File: config.mk
export PLATFORM = ihp-sg13g2
export DESIGN_NAME = mesi_snoop_bus
export DESIGN_NICKNAME = d
export VERILOG_FILES = /design/src/rtl/mesi_snoop_bus.sv
export SDC_FILE = /design/constraint.sdc
export NUM_CORES = 1
export LEC_CHECK = 0
export BUFFER_PORTS_ARGS = -buffer_cell sg13g2_buf_2
export CAP_MARGIN = 10
export CORE_MARGIN = 20
export CORE_UTILIZATION = 48
export CTS_CLUSTER_DIAMETER = 60
export DETAILED_ROUTE_END_ITERATION = 8
export GPL_TIMING_DRIVEN = 0
export HOLD_SLACK_MARGIN = 0.03
export PLACE_DENSITY = 0.81
export SYNTH_ARGS = -nofsm -noshare
export SYNTH_HDL_FRONTEND = slang
export SYNTH_SLANG_ARGS = --single-unit
File: constraint.sdc
create_clock -name clk_i -period 1 [get_ports clk_i]
set_input_delay 0.1 -clock clk_i [delete_from_list [all_inputs] [get_ports clk_i]]
set_output_delay 0.1 -clock clk_i [all_outputs]
set_load 0.01 [all_outputs]
File: src/rtl/mesi_snoop_bus.sv
// mesi_snoop_bus: shared snoop-bus arbiter/sequencer below the two MESI cache
// controllers. Grants one bus transaction at a time (round-robin on ties),
// broadcasts it to the other cache, runs any flush and fill against memory,
// then pulses done to the owner together with the shared indication.
//
// Ports (index 0/1 = cache 0/1; packed per-core fields, core 1 in the upper half):
//   clk_i             clock, all logic on posedge
//   rst_ni            synchronous active-low reset
//   req_i[1:0]        level bus request per cache, held until gnt
//   req_cmd_i[3:0]    2-bit command per cache: 00 BusRd, 01 BusRdX, 10 BusUpgr, 11 BusWB
//   req_addr_i        ADDR_W-bit line address per cache
//   gnt_o[1:0]        one-cycle grant pulse; cmd/addr latched at its end
//   done_o[1:0]       one-cycle completion pulse to owner
//   shared_out_o      with done: other cache kept a copy
//   snoop_valid_o     one-cycle snoop strobe to the non-owner
//   snoop_cmd_o       latched command
//   snoop_addr_o      latched address
//   snoop_hit_i       non-owner holds the line
//   snoop_dirty_i     non-owner holds the line modified
//   mem_req_o         memory request, held until mem_ack_i
//   mem_we_o          1 = write (flush/BusWB), 0 = fill read
//   mem_addr_o        latched address
//   mem_ack_i         memory completion
//   protocol_err_o    sticky: dirty reported without hit
module mesi_snoop_bus #(
  parameter int unsigned ADDR_W = 8
) (
  input  logic                  clk_i,
  input  logic                  rst_ni,
  input  logic [1:0]            req_i,
  input  logic [3:0]            req_cmd_i,
  input  logic [2*ADDR_W-1:0]   req_addr_i,
  output logic [1:0]            gnt_o,
  output logic [1:0]            done_o,
  output logic                  shared_out_o,
  output logic [1:0]            snoop_valid_o,
  output logic [1:0]            snoop_cmd_o,
  output logic [ADDR_W-1:0]     snoop_addr_o,
  input  logic [1:0]            snoop_hit_i,
  input  logic [1:0]            snoop_dirty_i,
  output logic                  mem_req_o,
  output logic                  mem_we_o,
  output logic [ADDR_W-1:0]     mem_addr_o,
  input  logic                  mem_ack_i,
  output logic                  protocol_err_o
);

  typedef enum logic [2:0] {
    S_IDLE, S_GRANT, S_SNOOP, S_FLUSH, S_MEM, S_DONE
  } state_e;

  typedef enum logic [1:0] {
    BUS_RD = 2'b00, BUS_RDX = 2'b01, BUS_UPGR = 2'b10, BUS_WB = 2'b11
  } cmd_e;

  state_e              state_q, state_d;
  cmd_e                cmd_q, cmd_d;
  logic [ADDR_W-1:0]   addr_q, addr_d;
  logic                owner_q, owner_d;
  logic                rr_q, rr_d;
  logic                hit_q, hit_d;
  logic                dirty_q, dirty_d;
  logic                perr_q, perr_d;
  logic                other;

  assign other          = ~owner_q;
  assign snoop_cmd_o    = cmd_q;
  assign snoop_addr_o   = addr_q;
  assign mem_addr_o     = addr_q;
  assign protocol_err_o = perr_q;

  always_ff @(posedge clk_i) begin
    if (!rst_ni) begin
      state_q <= S_IDLE;
      cmd_q   <= BUS_RD;
      addr_q  <= '0;
      owner_q <= 1'b0;
      rr_q    <= 1'b1;
      hit_q   <= 1'b0;
      dirty_q <= 1'b0;
      perr_q  <= 1'b0;
    end else begin
      state_q <= state_d;
      cmd_q   <= cmd_d;
      addr_q  <= addr_d;
      owner_q <= owner_d;
      rr_q    <= rr_d;
      hit_q   <= hit_d;
      dirty_q <= dirty_d;
      perr_q  <= perr_d;
    end
  end

  always_comb begin
    state_d       = state_q;
    cmd_d         = cmd_q;
    addr_d        = addr_q;
    owner_d       = owner_q;
    rr_d          = rr_q;
    hit_d         = hit_q;
    dirty_d       = dirty_q;
    perr_d        = perr_q;
    gnt_o         = '0;
    done_o        = '0;
    shared_out_o  = 1'b0;
    snoop_valid_o = '0;
    mem_req_o     = 1'b0;
    mem_we_o      = 1'b0;

    case (state_q)
      S_IDLE: begin
        if (|req_i) begin
          // On a tie the core that did not win last time goes first.
          owner_d = (req_i == 2'b11) ? ~rr_q : req_i[1];
          state_d = S_GRANT;
        end
      end
      S_GRANT: begin
        gnt_o[owner_q] = 1'b1;
        rr_d    = owner_q;
        cmd_d   = cmd_e'(owner_q ? req_cmd_i[3:2] : req_cmd_i[1:0]);
        addr_d  = owner_q ? req_addr_i[2*ADDR_W-1:ADDR_W] : req_addr_i[ADDR_W-1:0];
        hit_d   = 1'b0;
        dirty_d = 1'b0;
        state_d = (cmd_d == BUS_WB) ? S_MEM : S_SNOOP;
      end
      S_SNOOP: begin
        snoop_valid_o[other] = 1'b1;
        hit_d   = snoop_hit_i[other];
        dirty_d = snoop_dirty_i[other];
        // Dirty without hit is flagged but still flushed, so data is never lost.
        if (snoop_dirty_i[other] && !snoop_hit_i[other]) perr_d = 1'b1;
        if (snoop_dirty_i[other])   state_d = S_FLUSH;
        else if (cmd_q == BUS_UPGR) state_d = S_DONE;
        else                        state_d = S_MEM;
      end
      S_FLUSH: begin
        mem_req_o = 1'b1;
        mem_we_o  = 1'b1;
        if (mem_ack_i) state_d = (cmd_q == BUS_UPGR) ? S_DONE : S_MEM;
      end
      S_MEM: begin
        mem_req_o = 1'b1;
        mem_we_o  = (cmd_q == BUS_WB);
        if (mem_ack_i) state_d = S_DONE;
      end
      S_DONE: begin
        done_o[owner_q] = 1'b1;
        shared_out_o    = hit_q && (cmd_q == BUS_RD);
        state_d         = S_IDLE;
      end
      default: state_d = S_IDLE;
    endcase
  end

endmodule
==> flow_metrics.env, run 1 <==
export IMPL_outcome="complete, but fails checks"
export IMPL_violations="setup timing"
export IMPL_cp_max_fo=5
export IMPL_critPathBufInv=2
export IMPL_end_kind="output port"
export IMPL_yosysTopAreaCellShare=0.416
export IMPL_start_util=0.515
export IMPL_p_sw_mw=1.14
export IMPL_drv_fanout=0
export IMPL_finalWeightedCongestion=0.578
export IMPL_clockRootBuffer="buf_2"
export IMPL_cap_violations=0
export IMPL_regToRegSetupSlack_ps=40
export IMPL_slowest_stage="dfrbpq_2"
export IMPL_fin_crit_sh=1.03
export IMPL_synthTopCellsByCount="dfrbpq_1 (17), mux2_1 (11), and2_1 (10), buf_1 (10), o21ai_1 (9)"
export IMPL_io_buffers=56
export IMPL_period_minus_slack_ps=1030
export IMPL_nFillCells=149
export IMPL_cp_top_family="simple AND/OR/NAND/NOR gates"
export IMPL_regArea_um2=838
export IMPL_r2r_start="owner_q$_SDFFE_PN0P_"
export IMPL_p_clk_frac=0.080
export IMPL_ir_worst_vdd_uv=10100
export IMPL_drt_iter0_markers=150
export IMPL_detail_route_vias_per_cell=5.39
export IMPL_synthToLayoutAreaGrowth_pct=59.2
export IMPL_ios=57
export IMPL_power_frac_seq=0.382
export IMPL_rsz0062_at_grt="true"
export IMPL_cts_made_buffers=5
export IMPL_grt_antenna_before_repair=0
export IMPL_ff2ff_path_depth=6
export IMPL_swShare=0.319
export IMPL_antenna_left=0
export IMPL_gr_total_overflow=0
export IMPL_hp_start="rst_ni"
export IMPL_vias=1278
export IMPL_hold_path_class="input port to flip-flop"
export IMPL_syn_inst=125
export IMPL_clock_sinks=17
export IMPL_clkTransAtPathRegs_ps=60
export IMPL_setup_viol=3
export IMPL_cp_required_ps=900
export IMPL_critPathKind="flip-flop to output port"
export IMPL_die_w_um=105
export IMPL_post_drt_wl_per_cell_um=25.1
export IMPL_place_area_um2=2670
export IMPL_max_stage_delay_ps=230
export IMPL_taps=0
export IMPL_grt_max_degree=9
export IMPL_syn_area_um2=2000
export IMPL_fmax_ghz=0.974
export IMPL_core_area_um2=3890
export IMPL_timing_rr_end="mem_addr_o[7]$_SDFFE_PN0P_"
export IMPL_design_area_um2=3190
export IMPL_dieArea_um2=10900
export IMPL_dpl_hpwl_um=4160
export IMPL_multi_input_area_um2=1070
export IMPL_cts_max_level=2
export IMPL_gr_usage_all_layers=0.0754
export IMPL_synth_largest_area_cell="dfrbpq_1"
export IMPL_clk_path_buf_depth=2
export IMPL_slew_headroom=0.940
export IMPL_cts_hold_buf=0
export IMPL_p_int_mw=2.43
export IMPL_yosys_warnings=1
export IMPL_num_rows=16
export IMPL_grt_pass1_wl_um=8580
export IMPL_start_kind="flip-flop"
export IMPL_yosysSeqAreaShare=0.416
export IMPL_power_mw=3.57
export IMPL_ys_types=24
export IMPL_tightestPinTransition_ps=151
export IMPL_grt_pass1_vias=1255
export IMPL_synth_most_common_cell="dfrbpq_1"
export IMPL_wl_metal2_um=2990
export IMPL_drv_slew=0
export IMPL_die_h_um=105
export IMPL_synth_main_ff_cell="dfrbpq_1"
export IMPL_nets=265
export IMPL_min_delay_path_depth=2
export IMPL_cts_tree="built"
export IMPL_min_to="owner_q$_SDFFE_PN0P_"
export IMPL_route_metal3_wl_um=2440
export IMPL_synthTopCellsByArea="dfrbpq_1 (42%), mux2_1 (10%), mux2_2 (8.0%), and2_1 (4.5%), o21ai_1 (4.1%)"
export IMPL_setup_ws_ps=-26.3
export IMPL_drc=0
export IMPL_finalHoldViolCount=0
export IMPL_path_cells="buf_1 -> nor2b_2 -> nand2_1 -> o21ai_1 -> buf_2"
export IMPL_finalSetupTns_ps=-51.6
export IMPL_drt_first_pass_iters=4
export IMPL_powerDensity_nw_per_um2=1120
export IMPL_cellLeakagePower_nw=74.3
export IMPL_wl_metal4_um=527
export IMPL_clk_latency_ps=200
export IMPL_p_comb_frac=0.538
export IMPL_drive_gt1_frac=0.435
export IMPL_n_antenna_cell=0
export IMPL_synth_area_per_cell_um2=16.0
export IMPL_fin_skew_ps=5.01
export IMPL_wl_um=5960
export IMPL_synth_seq_cells=17
export IMPL_crit_arrival_ps=930
how the worst max path moves through the flow:
stage	start	end	slack (ps)	cells after the start
after global routing	state_q[2]$_SDFFE_PN0P_	done_o[0]	-110	5
after detailed placement	owner_q$_SDFFE_PN0P_	mem_addr_o[7]$_SDFFE_PN0P_	-340	7
after CTS	state_q[0]$_SDFFE_PN0P_	shared_out_o	-30	5
after global placement	state_q[1]$_SDFFE_PN0P_	mem_addr_o[5]$_SDFFE_PN0P_	-40	5
after floorplan	state_q[1]$_SDFFE_PN0P_	mem_addr_o[3]$_SDFFE_PN0P_	70	5
final	state_q[1]$_SDFFE_PN0P_	mem_we_o	-30	5
power by group through the flow:
| stage | logic [mW] | registers (mW) | clock network, mW |
|---|---|---|---|
| floorplan | 0.879 | 1.35 | 0 |
| detailed placement | 1.35 | 1.35 | 0 |
| finish | 1.92 | 1.37 | 0.287 |
| global placement | 1.28 | 1.34 | 0 |
| global route | 2.05 | 1.38 | 0.326 |
| CTS | 1.80 | 1.33 | 0.293 |
layout by cell type, fill, tap and decap left out:
cell / n
a21o_1: 1
a21oi_1: 8
a22oi_1: 5
and2_1: 10
and3_1: 2
buf_1: 32
buf_16: 3
buf_2: 66
buf_4: 1
buf_8: 5
dfrbpq_1: 14
dfrbpq_2: 3
inv_1: 7
inv_8: 1
mux2_1: 11
mux2_2: 8
nand2_1: 6
nand2_2: 1
nand2b_1: 1
nand2b_2: 2
nand3_1: 2
nand3b_1: 1
nor2_1: 2
nor2_2: 5
nor2b_1: 4
nor2b_2: 2
nor3_1: 2
nor3_2: 5
nor4_2: 1
o21ai_1: 9
tiehi: 17
logic make-up (layout without fill, tap and decap cells):
group | after synthesis | after routing | share of synthesized area
AOI/OAI and AO/OA | 23 | 23 | 0.110
buffers and inverters | 19 | 115 | 0.0824
DFF | 17 | 17 | 0.416
muxes | 19 | 19 | 0.179
other | 1 | 17 | 0.00362
and+or+nand+nor | 46 | 46 | 0.208
repair_timing:
item | CTS | global route
endpoints found under the setup margin | 24 | 22
gates resized for setup | 36 | 17
setup buffers | 21 | 11
pin swaps | 8 | 10
endpoints found under the hold margin | 0 | 0
sequential cells by signal (all words and copies together) (netlist names):
register / cells
mem_addr_o: 8
hit_q: 1
snoop_cmd_o: 2
protocol_err_o: 1
state_q: 3
owner_q: 1
rr_q: 1
routing by layer:
| layer | vias up | global-route usage | share of wire |
|---|---|---|---|
| Metal1 | 643 | - | - |
| Metal2 | 566 | 0.196 | 0.50 |
| Metal3 | 69 | 0.111 | 0.41 |
| Metal4 | 0 | 0.00727 | 0.088 |
| Metal5 | - | 0 | 0 |
layout make-up:
class,count,area share
Clock inverter,3,0.00512
Multi-Input combinational cell,88,0.336
Clock buffer,5,0.0142
Buffer,13,0.0569
Sequential cell,17,0.263
Tie cell,17,0.0387
Timing Repair Buffer,89,0.274
Inverter,5,0.0125
stage by stage:
step                      utilization  worst slack [ps]  hold slack, ps  instances
after floorplan                     -              65.6             187        141
after global placement          0.675             -37.8             310        197
after detailed placement        0.687              -341             316        203
after CTS                       0.809             -32.0            87.9        232
after global routing            0.820              -106            71.6        237
final                           0.820             -26.3             103        237
(Power assumes the default switching activity.)
==> inputs of run 2 (changes only) <==
--- a/config.mk
+++ b/config.mk
@@ -17,3 +17,4 @@
 export SYNTH_ARGS = -nofsm -noshare
 export SYNTH_HDL_FRONTEND = slang
 export SYNTH_SLANG_ARGS = --single-unit
+export TNS_END_PERCENT = 10
==> flow_metrics.env, run 2 (synthesis results as in run 1) <==
export IMPL_outcome="complete, but fails checks"
export IMPL_violations="setup timing"
export IMPL_n_antenna_cell=0
export IMPL_ir_worst_vdd_uv=4360
export IMPL_ios=57
export IMPL_cts_tree="built"
export IMPL_vias=1245
export IMPL_layout_common_cells="buf_2 (70), buf_1 (22), tiehi (17), dfrbpq_1 (13), mux2_1 (11)"
export IMPL_dpl_hpwl_um=4160
export IMPL_fin_skew_ps=9.10
export IMPL_dieArea_um2=10900
export IMPL_p_sw_mw=1.12
export IMPL_nets=259
export IMPL_synthToLayoutAreaGrowth_pct=59.3
export IMPL_grt_pass1_vias=1242
export IMPL_grt_pass1_wl_um=8710
export IMPL_cts_max_level=2
export IMPL_cap_violations=0
export IMPL_p_clk_frac=0.082
export IMPL_hold_path_class="input port to flip-flop"
export IMPL_grt_max_degree=9
export IMPL_drt_iter0_markers=125
export IMPL_wl_um=6090
export IMPL_setup_viol=9
export IMPL_cp_required_ps=900
export IMPL_clock_sinks=17
export IMPL_setup_ws_ps=-127
export IMPL_core_area_um2=3890
export IMPL_taps=0
export IMPL_finalWeightedCongestion=0.578
export IMPL_slew_headroom=0.938
export IMPL_powerDensity_nw_per_um2=1120
export IMPL_cts_made_buffers=5
export IMPL_fin_util=0.820
export IMPL_drv_slew=0
export IMPL_drt_first_pass_iters=4
export IMPL_cellLeakagePower_nw=76.1
export IMPL_clkTransAtPathRegs_ps=70
export IMPL_gr_usage_all_layers=0.0771
export IMPL_tightestPinTransition_ps=155
export IMPL_post_drt_wl_per_cell_um=26.4
export IMPL_start_util=0.515
export IMPL_largest_register_ffs=8
export IMPL_clk_latency_ps=210
export IMPL_period_minus_slack_ps=1130
export IMPL_cts_hold_buf=0
export IMPL_gr_total_overflow=0
export IMPL_p_comb_frac=0.538
export IMPL_drv_fanout=0
export IMPL_detail_route_vias_per_cell=5.39
export IMPL_io_buffers=56
export IMPL_start_kind="flip-flop"
export IMPL_drc=0
export IMPL_die_w_um=105
export IMPL_grt_antenna_before_repair=0
export IMPL_cp_max_fo=8
export IMPL_num_rows=16
export IMPL_finalHoldViolCount=0
export IMPL_clk_path_buf_depth=2
export IMPL_drive_gt1_frac=0.455
export IMPL_holdWs_ps=92.4
export IMPL_final_common_cell="buf_2"
export IMPL_fin_crit_sh=1.13
export IMPL_swShare=0.315
export IMPL_power_mw=3.56
export IMPL_fmax_ghz=0.887
export IMPL_antenna_left=0
export IMPL_p_int_mw=2.44
export IMPL_crit_arrival_ps=1030
export IMPL_critPathKind="flip-flop to output port"
export IMPL_nFillCells=146
export IMPL_end_kind="output port"
export IMPL_finalSetupTns_ps=-367
export IMPL_clockRootBuffer="buf_2"
export IMPL_rsz0062_at_grt="true"
export IMPL_dp_slack_ps=-341
export IMPL_power_frac_seq=0.380
export IMPL_die_h_um=105
-- run 2: area by class of cell --
class / count / area, um^2 / share of cell area
Multi-Input combinational cell: 88 / 1060 / 0.331
Timing Repair Buffer: 82 / 880 / 0.276
Sequential cell: 17 / 840 / 0.263
Buffer: 14 / 191 / 0.0597
Tie cell: 17 / 123 / 0.0387
Clock buffer: 5 / 45.4 / 0.0142
Inverter: 5 / 39.9 / 0.0125
Clock inverter: 3 / 16.3 / 0.00512
-- run 2: final timing paths --
kind | cells past startpoint | end | from | slack (ps)
max | 6 | shared_out_o | state_q[2]$_SDFFE_PN0P_ | -130
min reg2reg | 2 | rr_q$_SDFFE_PN1P_ | rr_q$_SDFFE_PN1P_ | 370
max reg2reg | 7 | hit_q$_SDFFE_PN0P_ | owner_q$_SDFFE_PN0P_ | -20
min | 2 | owner_q$_SDFFE_PN0P_ | rst_ni | 90
-- run 2: per-layer routing --
layer / routed length [um] / global-route usage / up-vias
Metal5: 0 / 0 / -
Metal4: 479 / 0.00409 / 0
Metal3: 2440 / 0.111 / 70
Metal1: - / - / 628
Metal2: 3170 / 0.207 / 547
-- run 2: through the flow --
stage / cell area, um^2 / instances
after detailed placement: 2670 / 203
after floorplan: 2120 / 141
after CTS: 3070 / 226
after global routing: 3190 / 231
final: 3190 / 231
after global placement: 2630 / 197
-- run 2: timing repair --
action | in CTS | in global routing
resized for setup | 33 | 13
setup endpoints to repair | 24 | 24
gates cloned | 0 | 0
pin swaps | 5 | 5
setup buffers | 15 | 5
-- run 2: worst max-delay path, stage by stage (launching register included) --
cell and delay (ps):
dfrbpq_2 210, buf_8 80, buf_16 70, nand3_1 130, buf_2 120, nor4_2 100, buf_2 120
-- run 2: power groups by stage --
stage | Combinational, mW | Clock (mW) | Sequential (mW)
2_1_floorplan | 0.879 | 0 | 1.35
3_3_place_gp | 1.28 | 0 | 1.34
3_5_place_dp | 1.35 | 0 | 1.35
4_1_cts | 1.73 | 0.293 | 1.34
5_1_grt | 2.04 | 0.329 | 1.37
6_report | 1.92 | 0.293 | 1.35
